**src/rtl/ripple_count_capture_if.sv**
```systemverilog
// Interface bundling the count path of ripple_count_capture.
// Ports: count_in/clear flow from the driving side (master) to the capture block (slave);
//        count_out, count_valid, change, wrap, wrap_count and hex flow back.
interface ripple_count_capture_if #(
  parameter int WIDTH  = 4,
  parameter int WRAP_W = 8
);
  logic [WIDTH-1:0]  count_in;
  logic              clear;
  logic [WIDTH-1:0]  count_out;
  logic              count_valid;
  logic              change;
  logic              wrap;
  logic [WRAP_W-1:0] wrap_count;
  logic [6:0]        hex;

  modport master (
    output count_in, clear,
    input  count_out, count_valid, change, wrap, wrap_count, hex
  );

  modport slave (
    input  count_in, clear,
    output count_out, count_valid, change, wrap, wrap_count, hex
  );
endinterface

```
**src/rtl/ripple_count_capture.sv**
```systemverilog
// Captures a 4-bit asynchronous ripple count into the clk domain: two-flop synchroniser,
// run-length stability filter, clean count with change/wrap pulses, saturating wrap tally
// and an active-low 7-segment code. Ports: clk, reset (async, active low), bus (slave):
// count_in/clear in; count_out/count_valid/change/wrap/wrap_count/hex out.
module ripple_count_capture #(
  parameter int WIDTH         = 4,
  parameter int STABLE_CYCLES = 3,   // must be >= 2
  parameter int WRAP_W        = 8
) (
  input logic                  clk,
  input logic                  reset,
  ripple_count_capture_if.slave bus
);

  localparam int              CW       = $clog2(STABLE_CYCLES + 1);
  localparam logic [CW-1:0]   CNT_MAX  = CW'(STABLE_CYCLES);
  localparam logic [CW-1:0]   CNT_ACC  = CW'(STABLE_CYCLES - 1);
  localparam logic [CW-1:0]   CNT_ONE  = CW'(1);
  localparam logic [WRAP_W-1:0] WRAP_SAT = '1;

  logic [WIDTH-1:0]  s1, s2;
  logic [WIDTH-1:0]  cand;
  logic [CW-1:0]     cnt;
  logic [WIDTH-1:0]  count_out_q;
  logic              count_valid_q;
  logic              change_q;
  logic              wrap_q;
  logic [WRAP_W-1:0] wrap_count_q;

  logic accept;
  logic is_new;
  logic is_wrap;
  logic [3:0] nib;
  logic [6:0] seg;

  // cnt saturates at STABLE_CYCLES, so the exact SC-1 match fires only once per run.
  always_comb begin
    accept  = (s2 == cand) && (cnt == CNT_ACC);
    is_new  = !count_valid_q || (cand != count_out_q);
    is_wrap = count_valid_q && (cand < count_out_q);
  end

  always_ff @(posedge clk or negedge reset) begin
    if (!reset) begin
      s1            <= '0;
      s2            <= '0;
      cand          <= '0;
      cnt           <= '0;
      count_out_q   <= '0;
      count_valid_q <= 1'b0;
      change_q      <= 1'b0;
      wrap_q        <= 1'b0;
      wrap_count_q  <= '0;
    end else begin
      s1 <= bus.count_in;
      s2 <= s1;

      if (s2 != cand) begin
        cand <= s2;
        cnt  <= CNT_ONE;
      end else if (cnt < CNT_MAX) begin
        cnt <= cnt + CNT_ONE;
      end

      change_q <= 1'b0;
      wrap_q   <= 1'b0;

      // clear overrides an accept on the same edge; cnt restart (placed after the
      // filter update) means a steady input re-accepts STABLE_CYCLES edges later.
      if (bus.clear) begin
        count_valid_q <= 1'b0;
        wrap_count_q  <= '0;
        cnt           <= '0;
      end else if (accept) begin
        count_out_q   <= cand;
        count_valid_q <= 1'b1;
        change_q      <= is_new;
        wrap_q        <= is_wrap;
        if (is_wrap && (wrap_count_q != WRAP_SAT))
          wrap_count_q <= wrap_count_q + 1'b1;
      end
    end
  end

  // Active-low {g,f,e,d,c,b,a}; blank whenever no value is currently valid.
  always_comb begin
    nib = count_out_q[3:0];
    seg = 7'h7F;
    case (nib)
      4'h0: seg = 7'b1000000;
      4'h1: seg = 7'b1111001;
      4'h2: seg = 7'b0100100;
      4'h3: seg = 7'b0110000;
      4'h4: seg = 7'b0011001;
      4'h5: seg = 7'b0010010;
      4'h6: seg = 7'b0000010;
      4'h7: seg = 7'b1111000;
      4'h8: seg = 7'b0000000;
      4'h9: seg = 7'b0010000;
      4'hA: seg = 7'b0001000;
      4'hB: seg = 7'b0000011;
      4'hC: seg = 7'b1000110;
      4'hD: seg = 7'b0100001;
      4'hE: seg = 7'b0000110;
      4'hF: seg = 7'b0001110;
      default: seg = 7'h7F;
    endcase
    if (!count_valid_q)
      seg = 7'h7F;
  end

  assign bus.count_out   = count_out_q;
  assign bus.count_valid = count_valid_q;
  assign bus.change      = change_q;
  assign bus.wrap        = wrap_q;
  assign bus.wrap_count  = wrap_count_q;
  assign bus.hex         = seg;

endmodule
```
**src/flat_wrapper.sv**
```systemverilog
// flat-port wrapper written by rule: the top's interface ports become plain ports
module ripple_count_capture_flat 
#(
  parameter int WIDTH         = 4,
  parameter int STABLE_CYCLES = 3,                  
  parameter int WRAP_W        = 8
)
  (clk, reset, bus_count_in, bus_clear, bus_count_out, bus_count_valid, bus_change, bus_wrap, bus_wrap_count, bus_hex);
  ripple_count_capture_if #(.WIDTH(WIDTH), .WRAP_W(WRAP_W)) bus_i ();
  input logic clk;
  input logic reset;
  input wire logic [$bits(bus_i.count_in)-1:0] bus_count_in;
  input wire logic [$bits(bus_i.clear)-1:0] bus_clear;
  output wire logic [$bits(bus_i.count_out)-1:0] bus_count_out;
  output wire logic [$bits(bus_i.count_valid)-1:0] bus_count_valid;
  output wire logic [$bits(bus_i.change)-1:0] bus_change;
  output wire logic [$bits(bus_i.wrap)-1:0] bus_wrap;
  output wire logic [$bits(bus_i.wrap_count)-1:0] bus_wrap_count;
  output wire logic [$bits(bus_i.hex)-1:0] bus_hex;
  assign bus_i.count_in = bus_count_in;
  assign bus_i.clear = bus_clear;
  assign bus_count_out = bus_i.count_out;
  assign bus_count_valid = bus_i.count_valid;
  assign bus_change = bus_i.change;
  assign bus_wrap = bus_i.wrap;
  assign bus_wrap_count = bus_i.wrap_count;
  assign bus_hex = bus_i.hex;
  ripple_count_capture #(.WIDTH(WIDTH), .STABLE_CYCLES(STABLE_CYCLES), .WRAP_W(WRAP_W)) u_core (.clk(clk), .reset(reset), .bus(bus_i));
endmodule
```
**config.mk**
```make
export PLATFORM = asap7
export DESIGN_NAME = ripple_count_capture_flat
export DESIGN_NICKNAME = d
export VERILOG_FILES = /design/src/rtl/ripple_count_capture_if.sv /design/src/rtl/ripple_count_capture.sv /design/src/flat_wrapper.sv
export SDC_FILE = /design/constraint.sdc
export NUM_CORES = 1
export LEC_CHECK = 0
export CORE_AREA = 1 1 7.9 8.1
export CORNER = BC
export CTS_BUF_LIST = BUFx8_ASAP7_75t_R
export DETAILED_ROUTE_END_ITERATION = 8
export DIE_AREA = 0 0 8.9 9.1
export DONT_BUFFER_PORTS = 1
export PLACE_DENSITY = 0.68
export SLEW_MARGIN = 20
export SYNTH_ARGS = -nofsm -noshare
export SYNTH_HDL_FRONTEND = slang
export SYNTH_SLANG_ARGS = --single-unit
```
**constraint.sdc**
```tcl
# times in ps, capacitances in fF
create_clock -name clk -period 280 [get_ports clk]
set_input_delay 28 -clock clk [delete_from_list [all_inputs] [get_ports clk]]
set_output_delay 28 -clock clk [all_outputs]
set_load 1 [all_outputs]
```
**asap7_excerpts/config.mk**
```make
# Excerpt of asap7/config.mk
# A value set with ?= is a default, which the design's own settings replace.
export DONT_USE_CELLS          = *x1p*_ASAP7* *xp*_ASAP7*
export DONT_USE_CELLS          += SDF* ICG*
export MIN_ROUTING_LAYER       ?= M2
export MIN_CLK_ROUTING_LAYER   ?= M4
export MAX_ROUTING_LAYER       ?= M7
```
**asap7_excerpts/tech.lef**
```lef
# Excerpt of asap7/lef/asap7_tech_1x_201209.lef
LAYER M2
  TYPE ROUTING ;
  DIRECTION HORIZONTAL ;
  WIDTH 0.018 ;
  PITCH 0.045 0.036 ;
END M2
LAYER M3
  TYPE ROUTING ;
  DIRECTION VERTICAL ;
  PITCH 0.036 ;
  WIDTH 0.018 ;
END M3
LAYER M4
  TYPE ROUTING ;
  DIRECTION HORIZONTAL ;
  PITCH 0.048 ;
  WIDTH 0.024 ;
END M4
LAYER M5
  TYPE ROUTING ;
  DIRECTION VERTICAL ;
  PITCH 0.048 ;
  WIDTH 0.024 ;
END M5
LAYER M6
  TYPE ROUTING ;
  DIRECTION HORIZONTAL ;
  PITCH 0.064 ;
  WIDTH 0.032 ;
END M6
LAYER M7
  TYPE ROUTING ;
  DIRECTION VERTICAL ;
  PITCH 0.064 ;
  WIDTH 0.032 ;
  TYPE ROUTING ;
  DIRECTION VERTICAL ;
END M7
# Excerpt of asap7/lef/asap7sc7p5t_28_R_1x_220121a.lef
SITE asap7sc7p5t
  CLASS CORE ;
  SIZE 0.054 BY 0.270 ;
END asap7sc7p5t
```
**asap7_excerpts/setRC.tcl**
```tcl
# Excerpt of asap7/setRC.tcl
# kohm/um and fF/um, for estimates until the routed wires are extracted.
set_layer_rc -layer M2 -resistance 4.62311E-02 -capacitance 1.84542E-01
set_layer_rc -layer M3 -resistance 3.63251E-02 -capacitance 1.53955E-01
set_layer_rc -layer M4 -resistance 2.03083E-02 -capacitance 1.89434E-01
set_layer_rc -layer M5 -resistance 1.93005E-02 -capacitance 1.71593E-01
set_layer_rc -layer M6 -resistance 1.18619E-02 -capacitance 1.76146E-01
set_layer_rc -layer M7 -resistance 1.25311E-02 -capacitance 1.47030E-01
set_wire_rc -signal -resistance 3.23151E-02 -capacitance 1.73323E-01
set_wire_rc -clock -resistance 5.13971E-02 -capacitance 1.44549E-01
```
**asap7_excerpts/cells.lib**
```liberty
/* An excerpt, not the whole library; the values are those that the flow read. Cells: for some kinds
   of gate, the type with the most instances after synthesis of run 1. Some cells of the worst setup
   path after synthesis of run 1 are included. Some of that path's arcs have their delay table, with
   only the index points near the path's slews and loads. Units and nominal conditions, the same in
   each file, are given once. Other cells, attributes and tables are omitted. */
/* asap7/lib/NLDM/asap7sc7p5t_AO_RVT_FF_nldm_211120.lib.gz */
library (asap7sc7p5t_AO_RVT_FF_nldm_211120) {
  delay_model : table_lookup;
  capacitive_load_unit (1,ff);
  leakage_power_unit : "1pW";
  time_unit : "1ps";
  voltage_unit : "1V";
  input_threshold_pct_fall : 50;
  input_threshold_pct_rise : 50;
  nom_temperature : 0;
  nom_voltage : 0.77;
  output_threshold_pct_fall : 50;
  output_threshold_pct_rise : 50;
  slew_lower_threshold_pct_fall : 10;
  slew_lower_threshold_pct_rise : 10;
  slew_upper_threshold_pct_fall : 90;
  slew_upper_threshold_pct_rise : 90;
  operating_conditions (PVT_0P77V_0C) {
    process : 1;
    temperature : 0;
    voltage : 0.77;
  }
  lu_table_template (delay_template_7x7_x1) {
    variable_1 : input_net_transition;
    variable_2 : total_output_net_capacitance;
  }
  cell (AO21x2_ASAP7_75t_R) {
    area : 0.10206;
    pin (Y) {
      direction : output;
      function : "(A1 * A2) + (B)";
      timing () {
        related_pin : "A1";
        timing_sense : positive_unate;
        timing_type : combinational;
        cell_fall (delay_template_7x7_x1) {
          index_1 ("5, 10, 20");
          index_2 ("1.44, 2.88, 5.76");
          values ( \
            "17.4642, 19.9547, 24.0612", \
            "18.8676, 21.3542, 25.482", \
            "22.0523, 24.496, 28.6071" \
          );
        }
      }
    }
    pin (A1) {
      direction : input;
      capacitance : 0.619635;
    }
    pin (A2) {
      direction : input;
      capacitance : 0.635558;
    }
    pin (B) {
      direction : input;
      capacitance : 0.635811;
    }
  }
}
/* asap7/lib/NLDM/asap7sc7p5t_INVBUF_RVT_FF_nldm_220122.lib.gz */
library (asap7sc7p5t_INVBUF_RVT_FF_nldm_211120) {
  cell (INVx1_ASAP7_75t_R) {
    area : 0.04374;
    leakage_power () {
      value : 32.6162;
    }
    pin (Y) {
      direction : output;
      function : "!A";
    }
    pin (A) {
      direction : input;
      capacitance : 0.683716;
    }
  }
}
/* asap7/lib/NLDM/asap7sc7p5t_SIMPLE_RVT_FF_nldm_211120.lib.gz */
library (asap7sc7p5t_SIMPLE_RVT_FF_nldm_250407) {
  lu_table_template (delay_template_7x7) {
    variable_1 : input_net_transition;
    variable_2 : total_output_net_capacitance;
  }
  cell (AND2x2_ASAP7_75t_R) {
    area : 0.08748;
    cell_leakage_power : 91.3895;
    leakage_power () {
      value : 91.3895;
    }
    pin (Y) {
      direction : output;
      function : "(A * B)";
    }
    pin (A) {
      direction : input;
      capacitance : 0.565527;
    }
    pin (B) {
      direction : input;
      capacitance : 0.577011;
    }
  }
  cell (OR4x1_ASAP7_75t_R) {
    area : 0.10206;
    pin (Y) {
      direction : output;
      function : "(A) + (B) + (C) + (D)";
      timing () {
        related_pin : "D";
        timing_sense : positive_unate;
        timing_type : combinational;
        cell_fall (delay_template_7x7) {
          index_1 ("5, 10");
          index_2 ("2.88, 5.76");
          values ( \
            "33.0621, 40.9857", \
            "33.85, 41.7729" \
          );
        }
      }
    }
    pin (A) {
      direction : input;
      capacitance : 0.65693;
    }
    pin (B) {
      direction : input;
      capacitance : 0.613645;
    }
    pin (C) {
      direction : input;
      capacitance : 0.612334;
    }
    pin (D) {
      direction : input;
      capacitance : 0.630443;
    }
  }
  cell (OR5x1_ASAP7_75t_R) {
    area : 0.11664;
    pin (Y) {
      direction : output;
      function : "(A) + (B) + (C) + (D) + (E)";
      timing () {
        related_pin : "D";
        timing_sense : positive_unate;
        timing_type : combinational;
        cell_fall (delay_template_7x7) {
          index_1 ("20, 40");
          index_2 ("2.88, 5.76, 11.52");
          values ( \
            "41.9195, 50.4247, 65.15", \
            "44.7668, 53.2798, 68.0244" \
          );
        }
      }
    }
    pin (A) {
      direction : input;
      capacitance : 0.56734;
    }
    pin (B) {
      direction : input;
      capacitance : 0.522478;
    }
    pin (C) {
      direction : input;
      capacitance : 0.520474;
    }
    pin (D) {
      direction : input;
      capacitance : 0.52088;
    }
    pin (E) {
      direction : input;
      capacitance : 0.561649;
    }
  }
  cell (XOR2x2_ASAP7_75t_R) {
    area : 0.16038;
    pin (Y) {
      direction : output;
      function : "(A * !B) + (!A * B)";
      timing () {
        related_pin : "B";
        timing_sense : non_unate;
        timing_type : combinational;
        cell_fall (delay_template_7x7) {
          index_1 ("10, 20, 40");
          index_2 ("1.44, 2.88");
          values ( \
            "19.9638, 22.5394", \
            "22.293, 24.8665", \
            "26.215, 28.8467" \
          );
        }
      }
    }
    pin (A) {
      direction : input;
      capacitance : 0.995826;
    }
    pin (B) {
      direction : input;
      capacitance : 1.08174;
    }
  }
}
/* asap7/lib/NLDM/asap7sc7p5t_SEQ_RVT_FF_nldm_220123.lib */
library (asap7sc7p5t_SEQ_RVT_FF_nldm_220123) {
  lu_table_template (delay_template_7x7) {
    variable_1 : input_net_transition;
    variable_2 : total_output_net_capacitance;
  }
  cell (DFFASRHQNx1_ASAP7_75t_R) {
    area : 0.37908;
    leakage_power () {
      value : 190.671;
    }
    pin (QN) {
      direction : output;
      function : "IQN";
      timing () {
        related_pin : "CLK";
        timing_sense : non_unate;
        timing_type : rising_edge;
        cell_rise (delay_template_7x7) {
          index_1 ("5, 10, 20");
          index_2 ("2.88, 5.76");
          values ( \
            "46.3054, 55.9834", \
            "47.8334, 57.5094", \
            "50.5411, 60.2201" \
          );
        }
      }
    }
    pin (CLK) {
      direction : input;
      capacitance : 0.503152;
    }
    pin (D) {
      direction : input;
      capacitance : 0.623429;
    }
    pin (RESETN) {
      direction : input;
      capacitance : 0.802909;
    }
    pin (SETN) {
      direction : input;
      capacitance : 1.16446;
    }
    ff (IQN,IQNN) {
      clear : "!SETN";
      clocked_on : "CLK";
      next_state : "!D";
      preset : "!RESETN";
    }
  }
}
```
-- The excerpt's cells in the synthesized netlist of run 1
- cells by type (library cell ; number ; total area (sq um)):
    INVx1 ; 30 ; 1.312
    DFFASRHQNx1 ; 29 ; 10.993
    AND2x2 ; 11 ; 0.962
    OR4x1 ; 5 ; 0.510
    XOR2x2 ; 4 ; 0.642
    OR5x1 ; 3 ; 0.350
    AO21x2 ; 1 ; 0.102
    other types (28) ; 92 ; 10.556
    total ; 175 ; 25.428

-- Slew, load and delay along the worst setup path after synthesis of run 1
Ideal clock, no wire load.
- path kind: flip-flop to flip-flop
- launch clock arrival: 0.0 ps
- arc by arc (library cell ; timing arc ; transitions ; input transition (ps) ; fanout ; output load (fF) ; arc delay (ps)):
    DFFASRHQNx1 ; CLK to QN ; rise to rise ; 0.0 ; 5 ; 4.80 ; 51.2
    XOR2x2 ; B to Y ; rise to fall ; 38.4 ; 1 ; 0.63 ; 24.4
    OR4x1 ; D to Y ; fall to fall ; 7.1 ; 6 ; 3.56 ; 35.3
    OR5x1 ; D to Y ; fall to fall ; 23.9 ; 4 ; 3.10 ; 43.1
    OR3x1 ; C to Y ; fall to fall ; 23.6 ; 2 ; 1.21 ; 24.6
    AO21x2 ; A1 to Y ; fall to fall ; 12.2 ; 1 ; 0.62 ; 18.2
- data arrival time: 196.8 ps
- data required time: 274.8 ps
- slack: 78.0 ps

==> results of run 1 <==
[synth_stat cells, drive strengths merged]
cell / n / area (um2)
INV: 31 / 1.371
DFFASRHQN: 29 / 10.99
AO21: 12 / 1.064
AND2: 11 / 0.9623
BUF: 9 / 0.9040
OR3: 9 / 0.8311
NOR2: 8 / 0.6998
OR4: 8 / 0.8602
AND3: 7 / 0.6124
XOR2: 7 / 1.166
AO221: 6 / 0.8894
XNOR2: 6 / 0.9623
OA21: 5 / 0.5103
AND5: 3 / 0.3499
AOI21: 3 / 0.3499
NAND2: 3 / 0.2624
OA211: 3 / 0.3499
OR5: 3 / 0.3499
AND4: 2 / 0.2041
AO211: 2 / 0.4666
AO31: 2 / 0.4666
AOI221: 1 / 0.2041
MAJ: 1 / 0.1312
OA31: 1 / 0.2187
OAI21: 1 / 0.1166
OR2: 1 / 0.08748
TIEHI: 1 / 0.04374
[logic make-up (layout without fill, tap and decap cells)]
group | count (synthesis) | in the layout | synth area share, %
buf+inv | 40 | 53 | 8.945
flops | 29 | 29 | 43.23
compound gates | 36 | 36 | 18.23
xor+xnor | 13 | 13 | 8.372
fa+ha+maj | 1 | 1 | 0.5161
other cells | 1 | 29 | 0.1720
simple gates | 55 | 55 | 20.53
[state kept, by name, summed over array words and instances (netlist names)]
| name | flops |
|---|---|
| u_core.s1 | 4 |
| u_core.bus.wrap_count | 8 |
| u_core.cnt | 2 |
| u_core.cand | 4 |
| u_core.bus.count_valid | 1 |
| u_core.bus.change | 1 |
| u_core.bus.wrap | 1 |
| u_core.s2 | 4 |
| u_core.bus.count_out | 4 |
[routing by layer]
metal | GRT usage (%) | share of wire, % | up-vias
M7 | 0 | 0 | -
M6 | 0 | 0 | 0
M5 | 1.827 | 2.7 | 0
M4 | 2.724 | 8.7 | 16
M3 | 15.47 | 52 | 118
M2 | 14.55 | 37 | 955
M1 | - | - | 641
[cell type report]
type / count / area share, %
clock buffers: 7 / 4.136
clock inverters: 1 / 0.1969
inverters: 31 / 4.628
multi-input cells: 105 / 40.92
flip-flops and latches: 29 / 37.12
well taps: 52 / 5.121
tie cells: 29 / 4.284
repair buffers: 14 / 3.594
[worst max-delay path, stage by stage, from the launching register on]
cell,delay [ps]
DFFASRHQNx1,65
INVx2,23
AO21x1,18
AOI221x1,38
OR4x2,47
AOI21x1,10
BUFx2,14
[worst max-delay path by stage]
| stage | slack, ps | end | start |
|---|---|---|---|
| 6_report | 49 | u_core.bus.wrap_count[7]$_DFFE_PN0P_ | u_core.bus.count_out[1]$_DFFE_PN0P_ |
| 5_1_grt | 41 | u_core.bus.wrap_count[7]$_DFFE_PN0P_ | u_core.bus.count_out[1]$_DFFE_PN0P_ |
| 4_1_cts | 50 | u_core.bus.wrap_count[7]$_DFFE_PN0P_ | u_core.bus.count_out[1]$_DFFE_PN0P_ |
| 3_5_place_dp | 60 | u_core.bus.wrap_count[6]$_DFFE_PN0P_ | u_core.bus.count_out[1]$_DFFE_PN0P_ |
| 3_3_place_gp | 63 | u_core.bus.wrap_count[6]$_DFFE_PN0P_ | u_core.bus.count_out[1]$_DFFE_PN0P_ |
| 2_1_floorplan | 78 | u_core.bus.wrap_count[1]$_DFFE_PN0P_ | u_core.cand[2]$_DFFE_PN0P_ |
[through the flow]
stage          instances  setup slack [ps]  total power [uW]
2_1_floorplan        203             78.04             152.2
3_3_place_gp         249             63.01             152.4
3_5_place_dp         249             60.19             152.8
4_1_cts              268             50.29             329.4
5_1_grt              268             41.32             336.2
6_report             268             49.15             327.4
[where the power goes]
part           switching, uW  internal (uW)  total [uW]
logic                   20.3           17.8        38.1
registers               6.24            113         119
clock network           56.9            113         170
==> reports/summary.log, run 1 <==
INFO  synthesis      synthesis.area=25.43um2
INFO  worst_setup_path worst-setup-path-type=register to register
INFO  grt            grt_max_degree=30
INFO  sta            hold_viol_final=0
INFO  layout         top_library_cells_by_usage_in_the_layout_fill_and_taps_aside=INVx1 (30), DFFASRHQNx1 (29), TIEHIx1 (29)
INFO  worst_setup_path reg2reg_from=u_core.bus.count_out[1]$_DFFE_PN0P_
INFO  drt            post-route-drc-count=0
INFO  cts            cts_tree=built
INFO  worst_setup_path worst-endpoint-arrival=253ps
INFO  worst_setup_path setup.worst_path.end_class=register
INFO  grt            grt-ovfl-total=0
INFO  synthesis      yosys.cell_types.count=35
INFO  cts            cts_setup_buffers=0
INFO  synthesis      ys_seq_area_share=43.23%
INFO  worst_setup_path path_max_fanout=10
INFO  worst_setup_path worstPathRequired=302ps
INFO  layout         drive_gt1_share=30.09%
INFO  sta            setup_repair_after_global_routing_missed_its_margin=no
INFO  sta            clock_skew=1.645ps
INFO  layout         area_growth_synth_to_finish=16.45%
INFO  synthesis      yosys_warn_count=1
INFO  layout         layout.nets=222
INFO  drt            length_of_routed_m3_wiring=226um
INFO  layout         final_util=61.51%
INFO  grt            number_of_global_route_vias_before_repair=1,639
INFO  hold_path      worst_hold_path_type=input pin to register
INFO  layout         fillerInstances=258
INFO  synthesis      synth.avg_cell_area=0.1453um2
INFO  placed_design  place_hpwl=331.1um
INFO  hold_path      hold_end=u_core.bus.wrap_count[1]$_DFFE_PN0P_
INFO  layout         most_common_cell_after_layout_fill_and_taps_aside=INVx1
INFO  layout         design_area=29.61um2
INFO  synthesis      yosys_register_bits=29
INFO  job            maxCapViolCount=0
INFO  drt            routed_wl=438um
INFO  cts            numCtsBuffers=5
INFO  cts            post_cts.resized_instances=0
INFO  placed_design  place.port_buffers=0
INFO  floorplanning  core_area=48.14um2
INFO  cts            cts.htree.levels=2
INFO  worst_setup_path worstSetupStartpointType=register
INFO  grt            global_route_wire_length_before_repair=725um
INFO  drt            total_number_of_vias=1,730
INFO  cts            clk_pin_slew=10ps
INFO  worst_setup_path worstReg2RegEnd=u_core.bus.wrap_count[7]$_DFFE_PN0P_
INFO  sta            final-setup-viol-count=0
INFO  floorplanning  die_w=8.900um
INFO  drt            detailedRoute.firstIterationViolations=80
INFO  drt            vias_per_cell=6.455
INFO  drt            routed-wl-m4=38um
INFO  placed_design  post_dp_cell_area=27.53um2
INFO  cts            cts-root-to-sink-buffers=2
INFO  cts            clk-insertion-delay-late=35ps
INFO  layout         insertedDiodeCount=0
INFO  drt            average_wire_per_standard_cell=1.634um
INFO  cts            ctsRootBufferMaster=BUFx8
INFO  sta            totalNegativeSetupSlack=0ps
INFO  cts            clkSinkCount=29
INFO  layout         multi_input_comb_area=12.12um2
INFO  pwr            worst_ir_drop_vdd=2832uV
INFO  synthesis      netlist_instances=175
INFO  sta            period_share=82.45%
INFO  worst_setup_path rr_worst_depth=6
INFO  floorplanning  pin_count=29
INFO  grt            gr-usage-all-layers=7.134%
INFO  floorplanning  die_h=9.100um
INFO  pwr            p_leak=0.01470uW
INFO  placed_design  gp_congestion=0.5325
INFO  drt            firstDrtPassIters=4
INFO  sta            hold-worst-slack=1.067ps
INFO  sta            worst_pin_slew=104.9ps
INFO  drt            wirelength_m2=160um
INFO  floorplanning  placement_rows=26
INFO  run_status     run_status=complete, no violations
INFO  sta            slew_headroom=67.22%
INFO  worst_setup_path r2r_setup_slack=49ps
INFO  sta            achievable-frequency=4332MHz
INFO  floorplanning  fp.dieArea=80.99um2
INFO  sta            final_max_slew_viol_count=0
INFO  cts            post_cts_hold_buffer_count=11
INFO  floorplanning  initial_utilization=52.82%
INFO  pwr            power_density=11,060nW/um2
INFO  hold_path      hold_depth=2
INFO  sta            final_period_minus_worst_setup_slack=230.8ps
INFO  hold_path      worst_hold_startpoint=bus_clear
INFO  layout         area_taken_by_flip_flops_and_latches=10.99um2
INFO  drt            ant_nets=0
(Power assumes the default switching activity.)
==> inputs of run 2 (changes only) <==
- ABC_AREA: unset -> 1
- CORE_AREA: 1 1 7.9 8.1 -> 1 1 8.1 8.3
- DIE_AREA: 0 0 8.9 9.1 -> 0 0 9.1 9.3
- PLACE_DENSITY: 0.68 -> 0.71
- clock period: 280 -> 205 ps (I/O delays scaled with it)
==> run 2 against run 1 <==
  * Design area up 10%
  * Utilization up 4.2 points
  * The run now ends with negative hold slack unresolved
  * Highest routed layer unchanged
  * Count of clock-buffer cells in the layout down 2
  * Non-clock buffer count up 14
  * Critical path type is now register to primary output
  * Wire length down 2.7%
  * Power up 43%
  * Via count down 0.75%
  * Global-route usage down 0.44 points
  * Critical endpoint is now bus_hex[0]
  * Synthesized area up 6.0%
==> reports/summary.log, run 2 <==
INFO  synthesis      netlist_instances=195 [was 175]
INFO  worst_setup_path worst-endpoint-arrival=178ps [was 253 ps]
INFO  cts            clkSinkCount=29 [unchanged]
INFO  drt            routed-wl-m4=39um [was 38 um]
INFO  layout         final_util=65.68% [was 61.51%]
INFO  synthesis      yosysTopAreaCell=DFFASRHQNx1 [unchanged]
INFO  drt            post-route-drc-count=0 [unchanged]
INFO  worst_setup_path worstSetupStartpointType=register [unchanged]
INFO  cts            cts-root-to-sink-buffers=2 [unchanged]
INFO  drt            detailedRoute.firstIterationViolations=40 [was 80]
INFO  synthesis      yosys.cell_types.count=26 [was 35]
INFO  placed_design  post_dp_cell_area=29.82um2 [was 27.53 um2]
INFO  drt            firstDrtPassIters=2 [was 4]
INFO  grt            gr-usage-all-layers=6.692% [was 7.134%]
INFO  pwr            worst_ir_drop_vdd=3454uV [was 2832 uV]
INFO  pwr            power.share.clock=44.9% [was 52.0%]
INFO  grt            grt_max_degree=30 [unchanged]
INFO  layout         top_library_cells_by_usage_in_the_layout_fill_and_taps_aside=DFFASRHQNx1 (29), TIEHIx1 (29), NAND2x1 (27) [was INVx1 (30), DFFASRHQNx1 (29), TIEHIx1 (29)]
INFO  synthesis      synthTopCellsByArea=DFFASRHQNx1 (41%), NAND2x1 (8.8%), NOR2x1 (8.1%), AO21x1 (5.8%), INVx1 (4.7%) [was DFFASRHQNx1 (43%), INVx1 (5.2%), AND2x2 (3.8%), AO21x1 (3.8%), XNOR2x2 (3.8%)]
INFO  drt            wirelength_m2=166um [was 160 um]
INFO  layout         insertedDiodeCount=0 [unchanged]
INFO  run_status     run_status=finished, violations left [was complete, no violations]
INFO  pwr            sequentialPowerShare=36.0% [was 36.3%]
INFO  worst_setup_path cp.buffers_inverters=1 [was 2]
INFO  cts            numCtsBuffers=5 [unchanged]
INFO  worst_setup_path critical-path-slowest-cell=DFFASRHQNx1 [unchanged]
INFO  worst_setup_path worst_path_largest_cell_delay=56ps [was 65 ps]
INFO  floorplanning  placement_rows=26 [unchanged]
INFO  grt            number_of_global_route_vias_before_repair=1,600 [was 1,639]
INFO  sta            final-setup-viol-count=0 [unchanged]
INFO  sta            worst_pin_slew=94.04ps [was 104.9 ps]
INFO  drt            ant_nets=0 [unchanged]
INFO  layout         largest_reg_flops=8 [unchanged]
INFO  layout         design_area=32.62um2 [was 29.61 um2]
INFO  sta            hold-worst-slack=-1.059ps [was 1.067 ps]
INFO  drt            vias_per_cell=5.630 [was 6.455]
INFO  job            maxCapViolCount=0 [unchanged]
INFO  cts            clk-insertion-delay-late=36ps [was 35 ps]
INFO  cts            clk_pin_slew=11ps [was 10 ps]
INFO  sta            hold_viol_final=4 [was 0]
INFO  worst_setup_path worstPathRequired=185ps [was 302 ps]
INFO  pwr            combinationalPowerShare=19.1% [was 11.6%]
INFO  sta            final_max_slew_viol_count=0 [unchanged]
INFO  floorplanning  die_w=9.100um [was 8.900 um]
INFO  worst_setup_path worst-setup-path-type=register to primary output [was register to register]
INFO  sta            achievable-frequency=5038MHz
INFO  synthesis      yosys_register_bits=29 [unchanged]
INFO  worst_setup_path critical_path.cell_chain=BUFx3 > NAND2x1 > AO21x1 > AOI21x1 > OR3x1 [was INVx2 > AO21x1 > AOI221x1 > OR4x2 > AOI21x1 > BUFx2]
INFO  sta            period_share=96.83%
INFO  sta            final_period_minus_worst_setup_slack=198.5ps
INFO  synthesis      yosys_warn_count=1 [unchanged]
INFO  synthesis      synth_ff_type=DFFASRHQNx1 [unchanged]
INFO  layout         area_growth_synth_to_finish=21.05% [was 16.45%]
INFO  pwr            net_switching_fraction_of_the_power=32.33% [was 25.49%]
INFO  pwr            internal_dissipation=316.4uW [was 243.9 uW]
INFO  synthesis      synth.top_cell.area_share=40.80% [was 43.23%]
INFO  worst_setup_path setup.worst_path.end_class=primary output [was register]
INFO  floorplanning  core_area=49.66um2 [was 48.14 um2]
INFO  cts            cts.htree.levels=2 [unchanged]
INFO  grt            grt-ovfl-total=0 [unchanged]
INFO  sta            totalNegativeSetupSlack=0ps [unchanged]
INFO  floorplanning  pin_count=29 [unchanged]
INFO  worst_setup_path crit_family=flip-flops [was compound AO/OA/AOI/OAI gates]
INFO  synthesis      ys_seq_area_share=40.80% [was 43.23%]
INFO  cts            cts_tree=built [unchanged]
INFO  worst_setup_path path_max_fanout=5 [was 10]
INFO  floorplanning  initial_utilization=54.26% [was 52.82%]
INFO  sta            clock_skew=1.623ps [was 1.645 ps]
INFO  run_status     violated_checks=negative hold slack
INFO  drt            total_number_of_vias=1,717 [was 1,730]
INFO  sta            slew_headroom=70.61% [was 67.22%]
INFO  cts            ctsRootBufferMaster=BUFx8 [unchanged]
INFO  pwr            switchingPower=151.2uW [was 83.46 uW]
INFO  layout         drive_gt1_share=28.06% [was 30.09%]
INFO  synthesis      synth.avg_cell_area=0.1382um2 [was 0.1453 um2]
INFO  drt            length_of_routed_m3_wiring=203um [was 226 um]
INFO  sta            setup_repair_after_global_routing_missed_its_margin=no [unchanged]
INFO  synthesis      synthesis.area=26.94um2 [was 25.43 um2]
INFO  grt            global_route_wire_length_before_repair=711um [was 725 um]
INFO  synthesis      async_reset_ff_share=100.0% [unchanged]
INFO  layout         layout.nets=259 [was 222]
INFO  placed_design  place_hpwl=319.2um [was 331.1 um]
INFO  drt            average_wire_per_standard_cell=1.397um [was 1.634 um]
INFO  drt            routed_wl=426um [was 438 um]
INFO  pwr            power_density=14,340nW/um2 [was 11,060 nW/um2]
INFO  floorplanning  die_h=9.300um [was 9.100 um]
INFO  layout         fillerInstances=286 [was 258]
INFO  floorplanning  fp.dieArea=84.63um2 [was 80.99 um2]
INFO  placed_design  place.port_buffers=0 [unchanged]
INFO  placed_design  gp_congestion=0.5108 [was 0.5325]
INFO  synthesis      netlist_top_cells_count=DFFASRHQNx1 (29), INVx1 (29), NAND2x1 (27) [was INVx1 (30), DFFASRHQNx1 (29), AND2x2 (11), AO21x1 (11)]
INFO  pwr            p_leak=0.01647uW [was 0.01470 uW]
INFO  hold_path      worst_hold_path_type=input pin to asynchronous set/reset pin [was input pin to register]
## run 2: cell types whose count changed after synthesis, moves of 4 or more
cell | before | now
AO221x1 | 5 | 1
NAND3x1 | 0 | 7
AOI21x1 | 3 | 7
AND2x2 | 11 | 1
NOR2x2 | 0 | 4
OAI21x1 | 1 | 6
NOR2x1 | 8 | 25
OR4x1 | 5 | 0
OR3x1 | 8 | 1
AO21x1 | 11 | 18
NAND2x1 | 3 | 27
## run 2: stage by stage
step	power, uW	setup WS [ps]	instances	hold slack [ps]
2_1_floorplan	242.5	20.82	223	3.597
6_report	467.6	6.499	305	-1.059
4_1_cts	470.3	0.6537	303	0.1201
3_3_place_gp	244.3	15.86	277	4.299
3_5_place_dp	244.8	14.15	277	4.237
5_1_grt	482.8	0.9250	305	1.211
## run 2: area by class of cell
type,count,area [um2],area share [%]
Clock buffer,5,0.8748,2.682
Clock inverter,3,0.2624,0.8046
Inverter,32,1.531,4.694
Multi-Input combinational cell,127,13.81,42.33
Sequential cell,29,10.99,33.71
Tap cell,52,1.516,4.649
Tie cell,29,1.268,3.889
Timing Repair Buffer,28,2.362,7.242
## run 2: final timing paths
path                                                startpoint                                    to  slack [ps]  cells past startpoint
max                        u_core.bus.count_out[1]$_DFFE_PN0P_                            bus_hex[0]           6                      5
min                                                      reset  u_core.bus.wrap_count[1]$_DFFE_PN0P_          -1                      1
max reg2reg                u_core.bus.count_out[2]$_DFFE_PN0P_  u_core.bus.wrap_count[4]$_DFFE_PN0P_          11                     10
min reg2reg                             u_core.s1[1]$_DFF_PN0_                u_core.s2[1]$_DFF_PN0_          32                      1
max in group asynchronous                                reset   u_core.bus.count_out[1]$_DFFE_PN0P_         187                      1
min in group clk                                     bus_clear  u_core.bus.wrap_count[6]$_DFFE_PN0P_           2                      2
## run 2: per-layer routing
metal	GRT usage (%)	share of wire [%]	vias to the layer above
M1	-	-	683
M4	2.767	9.2	21
M5	2.102	3.8	0
M6	0	0	0
M7	0	0	-
M3	12.80	48	78
M2	15.19	39	935
## run 2: cell families after synthesis
family / share of synthesized area, %
and+or+nand+nor: 27.87
AOI/OAI and AO/OA: 15.53
buffers and inverters: 7.792
DFF: 40.80
xor gates and xnor gates: 7.846
other: 0.1623
## run 2: what timing repair did
| action | 4_1_cts | 5_1_grt |
|---|---|---|
| hold buffers | 14 | 0 |
| setup buffers | 4 | 2 |
| endpoints found under the setup margin | 5 | 1 |
| endpoints found under the hold margin | 43 | 0 |
| gates resized for setup | 4 | 1 |
## run 2: power groups by stage
stage / combinational, uW / sequential [uW] / clock (uW)
after detailed placement: 72.8 / 172 / 0
after global placement: 72.5 / 172 / 0
after floorplan: 73.9 / 169 / 0
final: 89.4 / 168 / 210
after global routing: 93.9 / 169 / 220
after CTS: 88.2 / 168 / 214
==> inputs of run 3 (changes only) <==
==> constraint.sdc (replaced) <==
# times in ps, capacitances in fF
create_clock -name clk -period 205 [get_ports clk]
set_input_delay 10.25 -clock clk [delete_from_list [all_inputs] [get_ports clk]]
set_output_delay 10.25 -clock clk [all_outputs]
set_load 1 [all_outputs]
==> run 3 against run 2 <==
  * Non-clock buffer count rose by 5
  * The run now ends clean
  * Utilization rose by 0.47 points
  * Critical path depth rose by 4
  * Clock skew rose by 0.76 ps
  * Clock power barely moved
  * Design area rose by 0.71%
  * Highest routed layer unchanged
  * Critical endpoint is now u_core.bus.wrap_count[6]$_DFFE_PN0P_
  * Via count rose by 3.1%
==> reports/summary.log, run 3 (same netlist as run 2, synthesis figures left out) <==
INFO  layout         layout.nets=264 [was 259]
INFO  pwr            p_leak=0.01658uW [was 0.01647 uW]
INFO  sta            slew_headroom=71.00% [was 70.61%]
INFO  layout         design_area=32.85um2 [was 32.62 um2]
INFO  worst_setup_path path_max_fanout=8 [was 5]
INFO  sta            achievable-frequency=5047MHz [was 5038 MHz]
INFO  floorplanning  die_w=9.100um [unchanged]
INFO  pwr            power_density=14,240nW/um2 [was 14,340 nW/um2]
INFO  layout         multi_input_comb_area=13.81um2 [unchanged]
INFO  sta            setup_repair_after_global_routing_missed_its_margin=yes [was no]
INFO  grt            grt_max_degree=30 [unchanged]
INFO  floorplanning  fp.dieArea=84.63um2 [unchanged]
INFO  grt            number_of_global_route_vias_before_repair=1,660 [was 1,600]
INFO  grt            grt-ovfl-total=0 [unchanged]
INFO  floorplanning  pin_count=29 [unchanged]
INFO  sta            final_period_minus_worst_setup_slack=198.1ps [was 198.5 ps]
INFO  pwr            worst_ir_drop_vdd=3671uV [was 3454 uV]
INFO  grt            use_m4=3.068% [was 2.767%]
INFO  sta            period_share=96.65% [was 96.83%]
INFO  layout         insertedDiodeCount=0 [unchanged]
INFO  layout         fillerInstances=294 [was 286]
INFO  drt            total_number_of_vias=1,771 [was 1,717]
INFO  sta            worst_pin_slew=92.81ps [was 94.04 ps]
INFO  sta            final_max_slew_viol_count=0 [unchanged]
INFO  floorplanning  placement_rows=26 [unchanged]
INFO  worst_setup_path r2r_setup_slack=7ps [was 11 ps]
INFO  cts            ctsRootBufferMaster=BUFx8 [unchanged]
INFO  floorplanning  core_area=49.66um2 [unchanged]
INFO  sta            final-setup-viol-count=0 [unchanged]
INFO  grt            m3_usage=13.76% [was 12.80%]
INFO  worst_setup_path reg2reg_from=u_core.bus.count_out[3]$_DFFE_PN0P_ [was u_core.bus.count_out[2]$_DFFE_PN0P_]
INFO  grt            grt.m2_usage=14.30% [was 15.19%]
INFO  drt            firstDrtPassIters=2 [unchanged]
INFO  drt            detailedRoute.firstIterationViolations=54 [was 40]
INFO  grt            global_route_wire_length_before_repair=725um [was 711 um]
INFO  floorplanning  initial_utilization=54.26% [unchanged]
INFO  placed_design  gp_congestion=0.5043 [was 0.5108]
INFO  cts            clkSinkCount=29 [unchanged]
INFO  worst_setup_path crit_family=buffers and inverters [was flip-flops]
INFO  worst_setup_path worst_path_largest_cell_delay=54ps [was 56 ps]
INFO  floorplanning  die_h=9.300um [unchanged]
INFO  cts            cts.htree.levels=2 [unchanged]
INFO  sta            hold-worst-slack=0.5644ps [was -1.059 ps]
INFO  placed_design  post_dp_cell_area=29.93um2 [was 29.82 um2]
INFO  worst_setup_path timing.critical_path.from=u_core.bus.count_out[3]$_DFFE_PN0P_ [was u_core.bus.count_out[1]$_DFFE_PN0P_]
INFO  worst_setup_path worst-setup-path-type=register to register [was register to primary output]
INFO  hold_path      worst_hold_path_type=input pin to asynchronous set/reset pin [unchanged]
INFO  cts            clk_pin_slew=11ps [about the same]
INFO  drt            post-route-drc-count=0 [unchanged]
INFO  drt            routed_wl=436um [was 426 um]
INFO  worst_setup_path worst-endpoint-arrival=220ps [was 178 ps]
INFO  cts            cts_tree=built [unchanged]
INFO  job            maxCapViolCount=0 [unchanged]
INFO  layout         drive_gt1_share=29.46% [was 28.06%]
INFO  grt            gr-usage-all-layers=6.913% [was 6.692%]
INFO  cts            numCtsBuffers=5 [unchanged]
INFO  worst_setup_path critical_path.cell_chain=BUFx3 > INVx4 > NAND2x1 > AOI21x1 > NAND3x2 > BUFx4f > OAI21x1 > AOI21x1 > BUFx2 [was BUFx3 > NAND2x1 > AO21x1 > AOI21x1 > OR3x1]
INFO  worst_setup_path worstSetupStartpointType=register [unchanged]
INFO  sta            hold_viol_final=0 [was 4]
INFO  layout         top_library_cells_by_usage_in_the_layout_fill_and_taps_aside=DFFASRHQNx1 (29), TIEHIx1 (29), NAND2x1 (27) [unchanged]
INFO  cts            cts-root-to-sink-buffers=2 [unchanged]
INFO  cts            clk-insertion-delay-late=37ps [was 36 ps]
INFO  layout         area_taken_by_flip_flops_and_latches=10.99um2 [unchanged]
INFO  layout         final_util=66.15% [was 65.68%]
INFO  placed_design  place.port_buffers=0 [unchanged]
INFO  grt            grt_busiest_layer=M2 [unchanged]
INFO  drt            average_wire_per_standard_cell=1.406um [was 1.397 um]
INFO  drt            ant_nets=0 [unchanged]
INFO  worst_setup_path cp.buffers_inverters=4 [was 1]
INFO  drt            vias_per_cell=5.713 [was 5.630]
INFO  worst_setup_path worstReg2RegEnd=u_core.bus.wrap_count[6]$_DFFE_PN0P_ [was u_core.bus.wrap_count[4]$_DFFE_PN0P_]
INFO  worst_setup_path critical_path.most_common_cell=AOI21x1
INFO  layout         largest_reg_flops=8 [unchanged]
INFO  worst_setup_path critical-path-slowest-cell=DFFASRHQNx1 [unchanged]
INFO  placed_design  place_hpwl=321.8um [was 319.2 um]
INFO  worst_setup_path worstPathRequired=227ps [was 185 ps]
INFO  sta            totalNegativeSetupSlack=0ps [unchanged]
INFO  layout         area_growth_synth_to_finish=21.91% [was 21.05%]
INFO  worst_setup_path setup.worst_path.end_class=register [was primary output]
INFO  sta            clock_skew=2.386ps [was 1.623 ps]
INFO  run_status     run_status=complete, no violations [was finished, violations left]
INFO  worst_setup_path rr_worst_depth=9 [was 10]
run 3: cell count changes in the layout (fill, tap and decap cells not counted), sizes merged:
cell  previous run  this run
BUF             33        38
run 3: metrics by stage:
step / worst slack [ps] / std cells / power (uW)
final: 6.877 / 310 / 467.6
after CTS: 2.096 / 308 / 470.2
after global routing: -0.6841 / 310 / 484.4
after detailed placement: 15.92 / 279 / 245.2
after floorplan: 20.82 / 223 / 242.5
after global placement: 16.26 / 279 / 244.8
run 3: area by class of cell:
| cell class | instances | area share (%) |
|---|---|---|
| Clock buffer | 5 | 2.663 |
| Clock inverter | 3 | 0.7989 |
| Inverter | 32 | 4.616 |
| Multi-Input combinational cell | 127 | 42.03 |
| Sequential cell | 29 | 33.47 |
| Tap cell | 52 | 4.616 |
| Tie cell | 29 | 3.862 |
| Timing Repair Buffer | 33 | 7.945 |
run 3: worst register-to-register path, stage delays in order, from the launching register on:
cell and delay (ps):
DFFASRHQNx1 54, BUFx3 22, INVx4 9, NAND2x1 14, AOI21x1 15, NAND3x2 17
BUFx4f 19, OAI21x1 10, AOI21x1 9, BUFx2 15
run 3: timing repair:
action                                  in CTS  in global routing
hold buffers                                21                  0
gates resized for setup                      2                  2
endpoints found under the setup margin       2                  4
setup buffers                                0                  2
hold endpoints to repair                    44                  0
pin swaps                                    0                  1
run 3: layer usage:
layer / up-vias / routed length [um] / part of all wire [%]
M7: - / 0 / 0
M1: 694 / - / -
M2: 976 / 157 / 36
M4: 20 / 42 / 9.6
M3: 81 / 220 / 50
M6: 0 / 0 / 0
M5: 0 / 16 / 3.7
run 3: report_power, final:
part / internal, uW / switching, uW / total [uW]
registers: 158 / 8.76 / 167
clock network: 119 / 90.7 / 210
logic: 39.1 / 51.9 / 91.0
run 3: worst max-delay path by stage:
stage | endpoint | slack, ps | cells past startpoint
2_1_floorplan | u_core.bus.wrap_count[0]$_DFFE_PN0P_ | 21 | 9
3_3_place_gp | u_core.bus.count_out[0]$_DFFE_PN0P_ | 16 | 6
3_5_place_dp | u_core.bus.count_out[0]$_DFFE_PN0P_ | 16 | 6
4_1_cts | bus_hex[3] | 2 | 6
5_1_grt | u_core.bus.wrap_count[6]$_DFFE_PN0P_ | -0.7 | 8
6_report | u_core.bus.wrap_count[6]$_DFFE_PN0P_ | 7 | 9
